--- src/rtl/fpadd_pkg.sv ---
// rtl/fpadd_pkg.sv - shared widths and latency constants for the FP adder system
package fpadd_pkg;

    localparam int FP_W           = 32;
    localparam int CAPTURE_DEPTH  = 16;
    // Operand register plus adder stages; fpadd_pipelined and the capture side both key off this.
    localparam int FPADD_PIPE_LAT = 5;

    function automatic int addr_width(input int depth);
        int w;
        w = 0;
        while ((1 << w) < depth) w++;
        return w;
    endfunction

endpackage

--- src/rtl/fpadd_result_capture_delay.sv ---
// rtl/fpadd_result_capture_delay.sv - pulse_delay_line: N-stage single-bit strobe delay with async reset
module pulse_delay_line #(
    parameter int N = 5
) (
    input  logic clk,
    input  logic rst,
    input  logic d,
    output logic q
);

    logic [N-1:0] stages;

    always_ff @(posedge clk or posedge rst) begin
        if (rst) begin
            stages <= '0;
        end else begin
            stages[0] <= d;
            for (int i = 1; i < N; i++) begin
                stages[i] <= stages[i-1];
            end
        end
    end

    assign q = stages[N-1];

endmodule

--- src/rtl/fpadd_result_capture.sv ---
// rtl/fpadd_result_capture.sv - captures delayed fpadd results into a readback buffer
// Optional circular-buffer mode: define FPADD_CAPTURE_WRAP_EN.
module fpadd_result_capture
    import fpadd_pkg::*;
#(
    parameter int DEPTH    = CAPTURE_DEPTH,
    parameter int AW       = 4,
    parameter int PIPE_LAT = FPADD_PIPE_LAT
) (
    input  logic            clk,
    input  logic            rst,
    input  logic            button,
    input  logic [FP_W-1:0] fp_in,
    input  logic [AW-1:0]   rd_addr,
    output logic [FP_W-1:0] rd_data,
    output logic [FP_W-1:0] last_result,
    output logic [AW:0]     count,
    output logic            full,
    output logic            overflow,
    output logic            capture_pulse
);

    localparam logic [AW:0] COUNT_MAX = (AW+1)'(DEPTH);

    logic [FP_W-1:0] mem [DEPTH];
    logic [AW-1:0]   wr_ptr;
    logic            capture;
    logic            wr_en;
    logic            wr_done;

    pulse_delay_line #(.N(PIPE_LAT)) u_delay (
        .clk (clk),
        .rst (rst),
        .d   (button),
        .q   (capture)
    );

    assign full = (count == COUNT_MAX);

`ifdef FPADD_CAPTURE_WRAP_EN
    // When full, wr_ptr already points at the oldest entry, so overwriting it keeps order.
    assign wr_en    = capture;
    assign overflow = 1'b0;
`else
    assign wr_en = capture && !full;

    always_ff @(posedge clk or posedge rst) begin
        if (rst) begin
            overflow <= 1'b0;
        end else if (capture && full) begin
            overflow <= 1'b1;
        end
    end
`endif

    always_ff @(posedge clk) begin
        if (wr_en) begin
            mem[wr_ptr] <= fp_in;
        end
    end

    always_ff @(posedge clk or posedge rst) begin
        if (rst) begin
            rd_data       <= '0;
            last_result   <= '0;
            count         <= '0;
            wr_ptr        <= '0;
            wr_done       <= 1'b0;
            capture_pulse <= 1'b0;
        end else begin
            rd_data       <= mem[rd_addr];
            wr_done       <= wr_en;
            capture_pulse <= wr_done;
            if (wr_en) begin
                last_result <= fp_in;
                wr_ptr      <= wr_ptr + 1'b1;
                if (!full) begin
                    count <= count + 1'b1;
                end
            end
        end
    end

endmodule

--- config.mk ---
export PLATFORM = asap7
export DESIGN_NAME = fpadd_result_capture
export DESIGN_NICKNAME = d
export VERILOG_FILES = /design/src/rtl/fpadd_pkg.sv /design/src/rtl/fpadd_result_capture_delay.sv /design/src/rtl/fpadd_result_capture.sv
export SDC_FILE = /design/constraint.sdc
export NUM_CORES = 1
export LEC_CHECK = 0
export BUFFER_PORTS_ARGS = -buffer_cell BUFx2_ASAP7_75t_R
export CORE_MARGIN = 1
export CORE_UTILIZATION = 40
export CORNER = TC
export CTS_BUF_LIST = BUFx16f_ASAP7_75t_R
export CTS_CLUSTER_DIAMETER = 40
export DETAILED_ROUTE_END_ITERATION = 6
export SLEW_MARGIN = 5
export SYNTH_ARGS = -nofsm -noshare
export SYNTH_HDL_FRONTEND = slang
export SYNTH_SLANG_ARGS = --single-unit
export TNS_END_PERCENT = 10
--- constraint.sdc ---
# times in ps, capacitances in fF
create_clock -name clk -period 921 [get_ports clk]
set_input_delay 184.2 -clock clk [delete_from_list [all_inputs] [get_ports clk]]
set_output_delay 184.2 -clock clk [all_outputs]
set_load 2 [all_outputs]
After elaboration in Yosys (flattened, before gate mapping) --
Memory sizes are Yosys's and may differ from the RTL's. A register that Yosys moved wholly into a read port is not among the register bits. Index checks and enable logic that the tools add are counted.
Storage, ports and cells: bits in read-only memories 0, output and inout bits 72, RAM bits 512, latch bits 0, memories kept 1, register bits 49
Cells by class: reduce and logical (&&, ||, !) cells 4, order comparisons 0, bitwise gates (word level) 1, $mul 0, equal/unequal tests 1, div/mod/pow operators 0, add/sub/neg operators 2, mux-type cells 2, shifts and indexed selects 0
Memories:
- mem | words 16, width 32, rd ports 1, clocked after memory_dff 1, wr ports 1, RTL line fpadd_result_capture.sv:25 | logic [FP_W-1:0] mem [DEPTH];
Operator list (number):
- adder 5 x 1 -> 5 bit (second input constant) | 1
- equality test 5 bit (second input constant) | 1
- adder 4 x 1 -> 4 bit (second input constant) | 1
- logical AND 1 bit | 2
- 2-to-1 mux 1 bit | 2
- AND reduction 2 bit | 1
- zero test 1 bit | 1
- NOT 1 bit | 1

Longest topological paths before layout --
Gate-level depths: netlist of run 1.
word-level depth 5, mapped depth 7

Modules after synthesis --
Synthesis of run 1 repeated with hierarchy kept, for this count alone.
Second synthesis, totals: cell total of the unflattened synthesis 3243, area, all modules 401.329 um^2
Modules (own cells, without submodules):
- fpadd_result_capture | cells each 3231, area an instance 398.953 um^2, times used 1
- pulse_delay_line | cells each 12, area an instance 2.377 um^2, times used 1

Worst setup path after synthesis of run 1 --
Ideal clock, no wire load.
path type input to register, start point input rd_addr[1], end point register rd_data[10] (read register of mem), slack 526.9 ps, path buffers 3, stages 7, required time 913.0 ps, setup time 8.0 ps, arrival time 386.1 ps, cell sequence BUFx2 > BUFx2 > BUFx2 > NAND2x1 > OA211x2 > OA33x2 > AND2x2
RTL lines:
- from (decl) | RTL line fpadd_result_capture.sv:14 | input logic [AW-1:0] rd_addr,
- to (decl) | RTL line fpadd_result_capture.sv:15 | output logic [FP_W-1:0] rd_data,

==> results of run 1 <==
cells in the final DEF (no fill, tap or decap), drive strengths merged:
cell type / n
OA21: 545
AOI211: 2
AND4: 1
NAND2: 268
OR4: 6
INV: 621
XNOR2: 6
OR2: 35
OR3: 260
OA33: 64
TIEHI: 81
AO21: 259
AOI21: 1
AND2: 37
BUF: 196
DFFASRHQN: 81
DFFHQN: 512
NOR2: 12
OA211: 256
metrics by stage:
stage	hold slack (ps)	power [W]	utilization [%]
global placement	46.9	0.00300	40.8
floorplan	46.6	0.00284	-
finish	41.6	0.00356	42.2
CTS	43.5	0.00356	42.2
detailed placement	47.0	0.00300	40.8
global route	44.9	0.00367	42.2
power by group:
part,internal [W],leakage (nW),switching [W]
Sequential,0.00144,132,0.000187
Combinational,0.000741,175,0.000618
Clock,0.000292,20.8,0.000283
layout make-up:
class	count	share of cell area (%)
Sequential cell	593	43.1
Clock inverter	24	0.356
Tie cell	81	0.848
Timing Repair Buffer	158	3.02
Tap cell	291	2.03
Clock buffer	38	2.92
Inverter	597	6.27
Multi-Input combinational cell	1752	41.5
flip-flops by register name, indices dropped and copies added (netlist names):
| name | cells |
|---|---|
| capture_pulse | 1 |
| wr_done | 1 |
| mem | 512 |
| count | 5 |
| last_result | 32 |
| wr_ptr | 4 |
| overflow | 1 |
| rd_data | 32 |
| u_delay.stages | 5 |
worst register-to-register path, stage delays in order (launching register included):
cell and delay [ps]:
DFFASRHQNx1 77, AND4x1 52, AO21x2 93, BUFx3 86, BUFx6f 85, OR2x2 81
OA21x2 22
cells by family after synthesis:
kind of cell	share of synthesized area, %
compound gates	29.4
xor+xnor	0.240
buf+inv	12.0
flops	44.9
other cells	0.0109
simple gates	13.5
layer usage:
metal	GRT usage (%)	wire [um]	up-vias
M2	28.0	4460	16500
M4	2.44	1120	157
M7	0	0	-
M5	1.45	172	2
M1	-	-	10600
M6	0	0	0
M3	21.5	5020	1758
path summary, 6_finish.rpt:
kind	from	slack (ps)	depth (start not counted)	endpoint
worst max-delay path	rd_addr[1]	394	5	rd_data[23]$_DFF_PP0_
worst min-delay path	wr_done$_DFF_PP0_	42	1	capture_pulse$_DFF_PP0_
worst max register to register	count[0]$_DFFE_PP0P_	403	6	last_result[16]$_DFFE_PP0P_
worst min register to register	wr_done$_DFF_PP0_	42	1	capture_pulse$_DFF_PP0_
max in group asynchronous	rst	636	3	rd_data[15]$_DFF_PP0_
min in group asynchronous	rst	144	2	u_delay.stages[0]$_DFF_PP0_
==> impl_metrics.py, run 1 <==
metrics = {
    "placed_design": {
        "placedCellCount": 3472,
        "place.gp.congestion": 0.546,
        "place_hpwl_um": 5500,
        "place_ws_ps": 397,
        "portBuffers": 110,
        "dpl_cell_area_sq_um": 404,
    },
    "grt": {
        "first_global_vias": 24700,
        "overflow": 0,
        "grt_max_degree": 121,
        "grtUsageTotal_pct": 11.0,
        "grt_pass1_wl_um": 15400,
    },
    "setup_path": {
        "crit_type": "input pin to flip-flop",
        "crit_required_ps": 989,
        "cp_slowest_cell": "BUFx6f",
        "path_delay_family": "buffers and inverters",
        "critPathBufInv": 2,
        "max_stage_delay_ps": 84,
        "crit_chain": "BUFx8 > BUFx6f > OA211x2 > OA33x2 > AND2x2",
        "cp_max_fo": 117,
        "arrival_ps": 595,
        "cp-end-kind": "flip-flop",
        "start_kind": "input pin",
    },
    "clocking": {
        "cts-root-buf": "BUFx16f",
        "cts-hold-fix-buffers": 0,
        "clk_pin_slew_ps": 17,
        "clkLatencyLatePin_ps": 80,
        "cts_num_sinks": 593,
        "cts.repair.resized": 0,
        "h-tree-depth": 2,
        "numCtsBuffers": 34,
        "postCtsSetupBuffers": 0,
        "cts_buffer_depth": 3,
        "tritoncts": "built",
    },
    "sta": {
        "rsz0062_at_grt": "no",
        "worst_pin_slew_ps": 295,
        "setup_ws_ps": 394,
        "fmax_ghz": 1.90,
        "slew_headroom_pct": 7.71,
        "fin_worst_skew_ps": 9.62,
        "hold_viol": 0,
        "slew_violations": 0,
        "setup_violations": 0,
        "fin_setup_tns_ps": 0,
        "fin_crit_sh_pct": 57.2,
        "finalWorstPathRequiredPeriod_ps": 527,
    },
    "route": {
        "drc_errors": 0,
        "vias_per_cell": 8.21,
        "drtAntennaViolNets": 0,
        "vias": 29000,
        "wl_per_cell_um": 3.05,
        "drtIter0Drc": 893,
        "drt-total-wl_um": 10800,
        "firstDrtPassIters": 4,
    },
    "min_path": {
        "hp-class": "flip-flop to flip-flop",
    },
    "floorplanning": {
        "start_util_pct": 40.5,
        "chipHeight_um": 33.7,
        "dieArea_sq_um": 1130,
        "ios": 111,
        "core_sq_um": 989,
        "std_cell_rows": 116,
        "die_w_um": 33.7,
    },
    "finish": {
        "syn_to_final_growth_pct": 4.11,
        "drive_gt1_share_pct": 35.7,
        "finalInstanceArea_sq_um": 418,
        "fill_cells": 4968,
        "stdcell_count": 3534,
        "register_area_sq_um": 180,
        "n_antenna_cell": 0,
        "layout.nets": 3256,
        "multi_input_area_sq_um": 173,
    },
    "power_and_ir_drop": {
        "p_leak_nw": 328,
        "irDropWorstVdd_mv": 2.53,
        "p_per_area_nw_per_um2": 8530,
    },
    "synth": {
        "synth_ff_type": "DFFHQNx1",
        "ys_types": 20,
        "synth_top_area_share_pct": 37.2,
        "ys_seq_area_share_pct": 44.9,
        "synthArstFlopShare_pct": 13.7,
        "synth_common_cells": "INVx1 (597), OA21x2 (545), DFFHQNx1 (512)",
        "syn_area_per_cell_sq_um": 0.124,
        "synth_area_leaders": "DFFHQNx1 (37%), OA21x2 (14%), DFFASRHQNx1 (7.7%)",
        "yosysTopAreaCell": "DFFHQNx1",
        "synth-seq-cells": 593,
        "synth_area_sq_um": 401,
        "ys.warnings.count": 1,
        "synth.most_common_cell": "INVx1",
        "synth_cells": 3240,
    },
    "flow_run": {
        "max_cap_viol_count": 0,
    },
    "run_status": {
        "status": "complete, no violations",
    },
}
No activity file was read; power rests on OpenSTA's default activity.
==> run 2, diff against run 1 <==
--- a/config.mk
+++ b/config.mk
@@ -5,6 +5,7 @@
 export SDC_FILE = /design/constraint.sdc
 export NUM_CORES = 1
 export LEC_CHECK = 0
+export ABC_AREA = 1
 export BUFFER_PORTS_ARGS = -buffer_cell BUFx2_ASAP7_75t_R
 export CORE_MARGIN = 1
 export CORE_UTILIZATION = 40
==> constraint.sdc (replaced) <==
# times in ps, capacitances in fF
create_clock -name clk -period 430 [get_ports clk]
set_input_delay 86 -clock clk [delete_from_list [all_inputs] [get_ports clk]]
set_output_delay 86 -clock clk [all_outputs]
set_load 2 [all_outputs]
==> impl_metrics.py, run 2 <==
metrics = {
    "run_status": {
        "status": "complete, no violations",
    },
    "placed_design": {
        "portBuffers": 110,
        "place_hpwl_um": 7070,
        "dpl_cell_area_sq_um": 486,
        "placedCellCount": 3888,
        "place_ws_ps": 84.7,
        "place.gp.congestion": 0.552,
    },
    "grt": {
        "first_global_vias": 27100,
        "grt_pass1_wl_um": 17000,
        "grt_max_degree": 92,
        "overflow": 0,
        "grtUsageTotal_pct": 10.2,
    },
    "power_and_ir_drop": {
        "p_total_w": 0.00756,
        "p_per_area_nw_per_um2": 15100,
        "p_leak_nw": 356,
        "irDropWorstVdd_mv": 4.49,
    },
    "route": {
        "wl_per_cell_um": 2.93,
        "drtAntennaViolNets": 0,
        "drt-total-wl_um": 11600,
        "vias": 30400,
        "m2Wirelength_um": 4910,
        "wl_m4_um": 1030,
        "vias_per_cell": 7.70,
        "drtIter0Drc": 415,
        "firstDrtPassIters": 5,
        "top_layer": "M5",
        "drc_errors": 0,
        "wl_m3_um": 5460,
    },
    "synth": {
        "synth-seq-cells": 593,
        "synth_comb_area_leader": "simple AND/OR/NAND/NOR gates",
        "synth_common_cells": "AOI21x1 (515), DFFHQNx1 (512), NAND2x1 (429)",
        "yosysTopAreaCell": "DFFHQNx1",
        "synth_area_sq_um": 484,
        "ys_types": 26,
        "ys.warnings.count": 1,
        "synth_area_leaders": "DFFHQNx1 (31%), AOI21x1 (12%), NOR3x1 (11%)",
        "yosys.area_share.adder_pct": 0,
        "synth_ff_type": "DFFHQNx1",
        "synth.most_common_cell": "AOI21x1",
        "synth_compound_gate_area_share_pct": 25.0,
        "yosys.area_share.xor_xnor_pct": 0.199,
        "ys_seq_area_share_pct": 37.2,
        "syn_area_per_cell_sq_um": 0.133,
        "synth_cells": 3649,
        "synth-simple-area-share_pct": 28.3,
        "synth_top_area_share_pct": 30.9,
        "synthArstFlopShare_pct": 13.7,
    },
    "sta": {
        "slew_violations": 0,
        "fin_setup_tns_ps": 0,
        "worst_pin_slew_ps": 318,
        "finalWorstPathRequiredPeriod_ps": 379,
        "hold_viol": 0,
        "fin_crit_sh_pct": 88.1,
        "slew_headroom_pct": 0.501,
        "fmax_ghz": 2.64,
        "setup_ws_ps": 51.4,
        "fin_worst_skew_ps": 7.87,
        "rsz0062_at_grt": "no",
        "setup_violations": 0,
    },
    "clocking": {
        "numCtsBuffers": 35,
        "clk_pin_slew_ps": 17,
        "cts-hold-fix-buffers": 1,
        "h-tree-depth": 2,
        "clkLatencyLatePin_ps": 79,
        "cts_buffer_depth": 3,
        "tritoncts": "built",
        "cts.repair.resized": 0,
        "postCtsSetupBuffers": 0,
        "cts-root-buf": "BUFx16f",
        "cts_num_sinks": 593,
    },
    "setup_path": {
        "arrival_ps": 443,
        "crit_required_ps": 494,
        "crit_type": "flip-flop to flip-flop",
        "cp_slowest_cell": "DFFASRHQNx1",
        "path_delay_family": "simple AND/OR/NAND/NOR gates",
        "crit_chain": "NAND2x1 > OAI21x1 > BUFx10 > BUFx10 > OR3x1 > NAND2x1",
        "start_kind": "flip-flop",
        "critPathBufInv": 2,
        "cp-end-kind": "flip-flop",
        "cp_max_fo": 60,
        "max_stage_delay_ps": 82,
    },
    "finish": {
        "top_register": "mem",
        "finalInstanceArea_sq_um": 500,
        "stdcell_count": 3952,
        "syn_to_final_growth_pct": 3.47,
        "drive_gt1_share_pct": 13.9,
        "largest_register_ffs": 512,
        "layout_commonest_cell": "AOI21x1",
        "n_antenna_cell": 0,
        "layout.nets": 3644,
        "reg_top3": "mem (512), last_result (32), rd_data (32)",
        "layout_common_cells": "AOI21x1 (515), DFFHQNx1 (512), NAND2x1 (429), NOR2x1 (396), NOR3x1 (320)",
    },
    "floorplanning": {
        "die_w_um": 36.8,
        "start_util_pct": 40.3,
        "ios": 111,
        "std_cell_rows": 128,
        "chipHeight_um": 36.8,
        "core_sq_um": 1200,
        "dieArea_sq_um": 1350,
    },
    "min_path": {
        "hp-class": "input pin to asynchronous set/reset pin",
    },
    "flow_run": {
        "max_cap_viol_count": 0,
    },
}
## run 2: cell count changes after synthesis, sizes merged, moves of 99 or more
cell	previous run	this run
NOR3	0	320
OA21	545	160
INV	597	287
OAI21	0	260
OR3	260	76
NAND2	268	429
AOI21	1	515
OA211	256	0
NOR2	12	400
AO21	259	160
## run 2: path summary, 6_finish.rpt
check                                         endpoint                         from  slack (ps)  cells past startpoint
setup / recovery                 mem[10][30]$_DFFE_PP_         count[0]$_DFFE_PP0P_          51                      6
hold / removal             last_result[28]$_DFFE_PP0P_                          rst          25                      2
setup reg to reg                 mem[10][30]$_DFFE_PP_         count[0]$_DFFE_PP0P_          51                      6
hold reg to reg            u_delay.stages[4]$_DFF_PP0_  u_delay.stages[3]$_DFF_PP0_          45                      1
max in group asynchronous         rd_data[9]$_DFF_PP0_                          rst         282                      3
min in group clk           u_delay.stages[0]$_DFF_PP0_                       button          27                      2
## run 2: cell families (layout without fill, tap and decap cells)
family                 count (synthesis)  count (layout)
other                                  1              81
AND/OR/NAND/NOR                     1295            1295
AO/OA/AOI/OAI                       1095            1095
flip-flops                           593             593
buffers and inverters                659             561
XOR/XNOR                               6               6
## run 2: metrics by stage
stage	utilization (%)	hold slack [ps]
after floorplan	-	46.6
after global placement	40.5	46.9
after detailed placement	40.5	47.4
after CTS	41.7	15.1
after global routing	41.7	20.1
final	41.7	24.9
## run 2: cell type report
class,count,area [sq um]
repair buffers,211,21.8
clock buffers,39,12.5
multi-input cells,2396,259
inverters,287,12.8
fillers,5931,700
well taps,321,9.36
flip-flops and latches,593,180
clock inverters,24,1.49
tie cells,81,3.54
## run 2: worst reg2reg max path: stages (launching register included)
cell,delay (ps)
DFFASRHQNx1,82
NAND2x1,34
OAI21x1,22
BUFx10,35
BUFx10,69
OR3x1,107
NAND2x1,15
## run 2: power breakdown
part	switching, W	total (W)	internal (W)
Combinational	0.00156	0.00269	0.00113
Sequential	0.000559	0.00362	0.00306
Clock	0.000612	0.00125	0.000641
Total	0.00273	0.00756	0.00483
## run 2: per-layer routing
layer	up-vias	track usage [%]
M2	17500	25.7
M6	0	0
M7	-	0
M1	11600	-
M3	1200	20.1
M5	0	1.15
M4	130	2.77
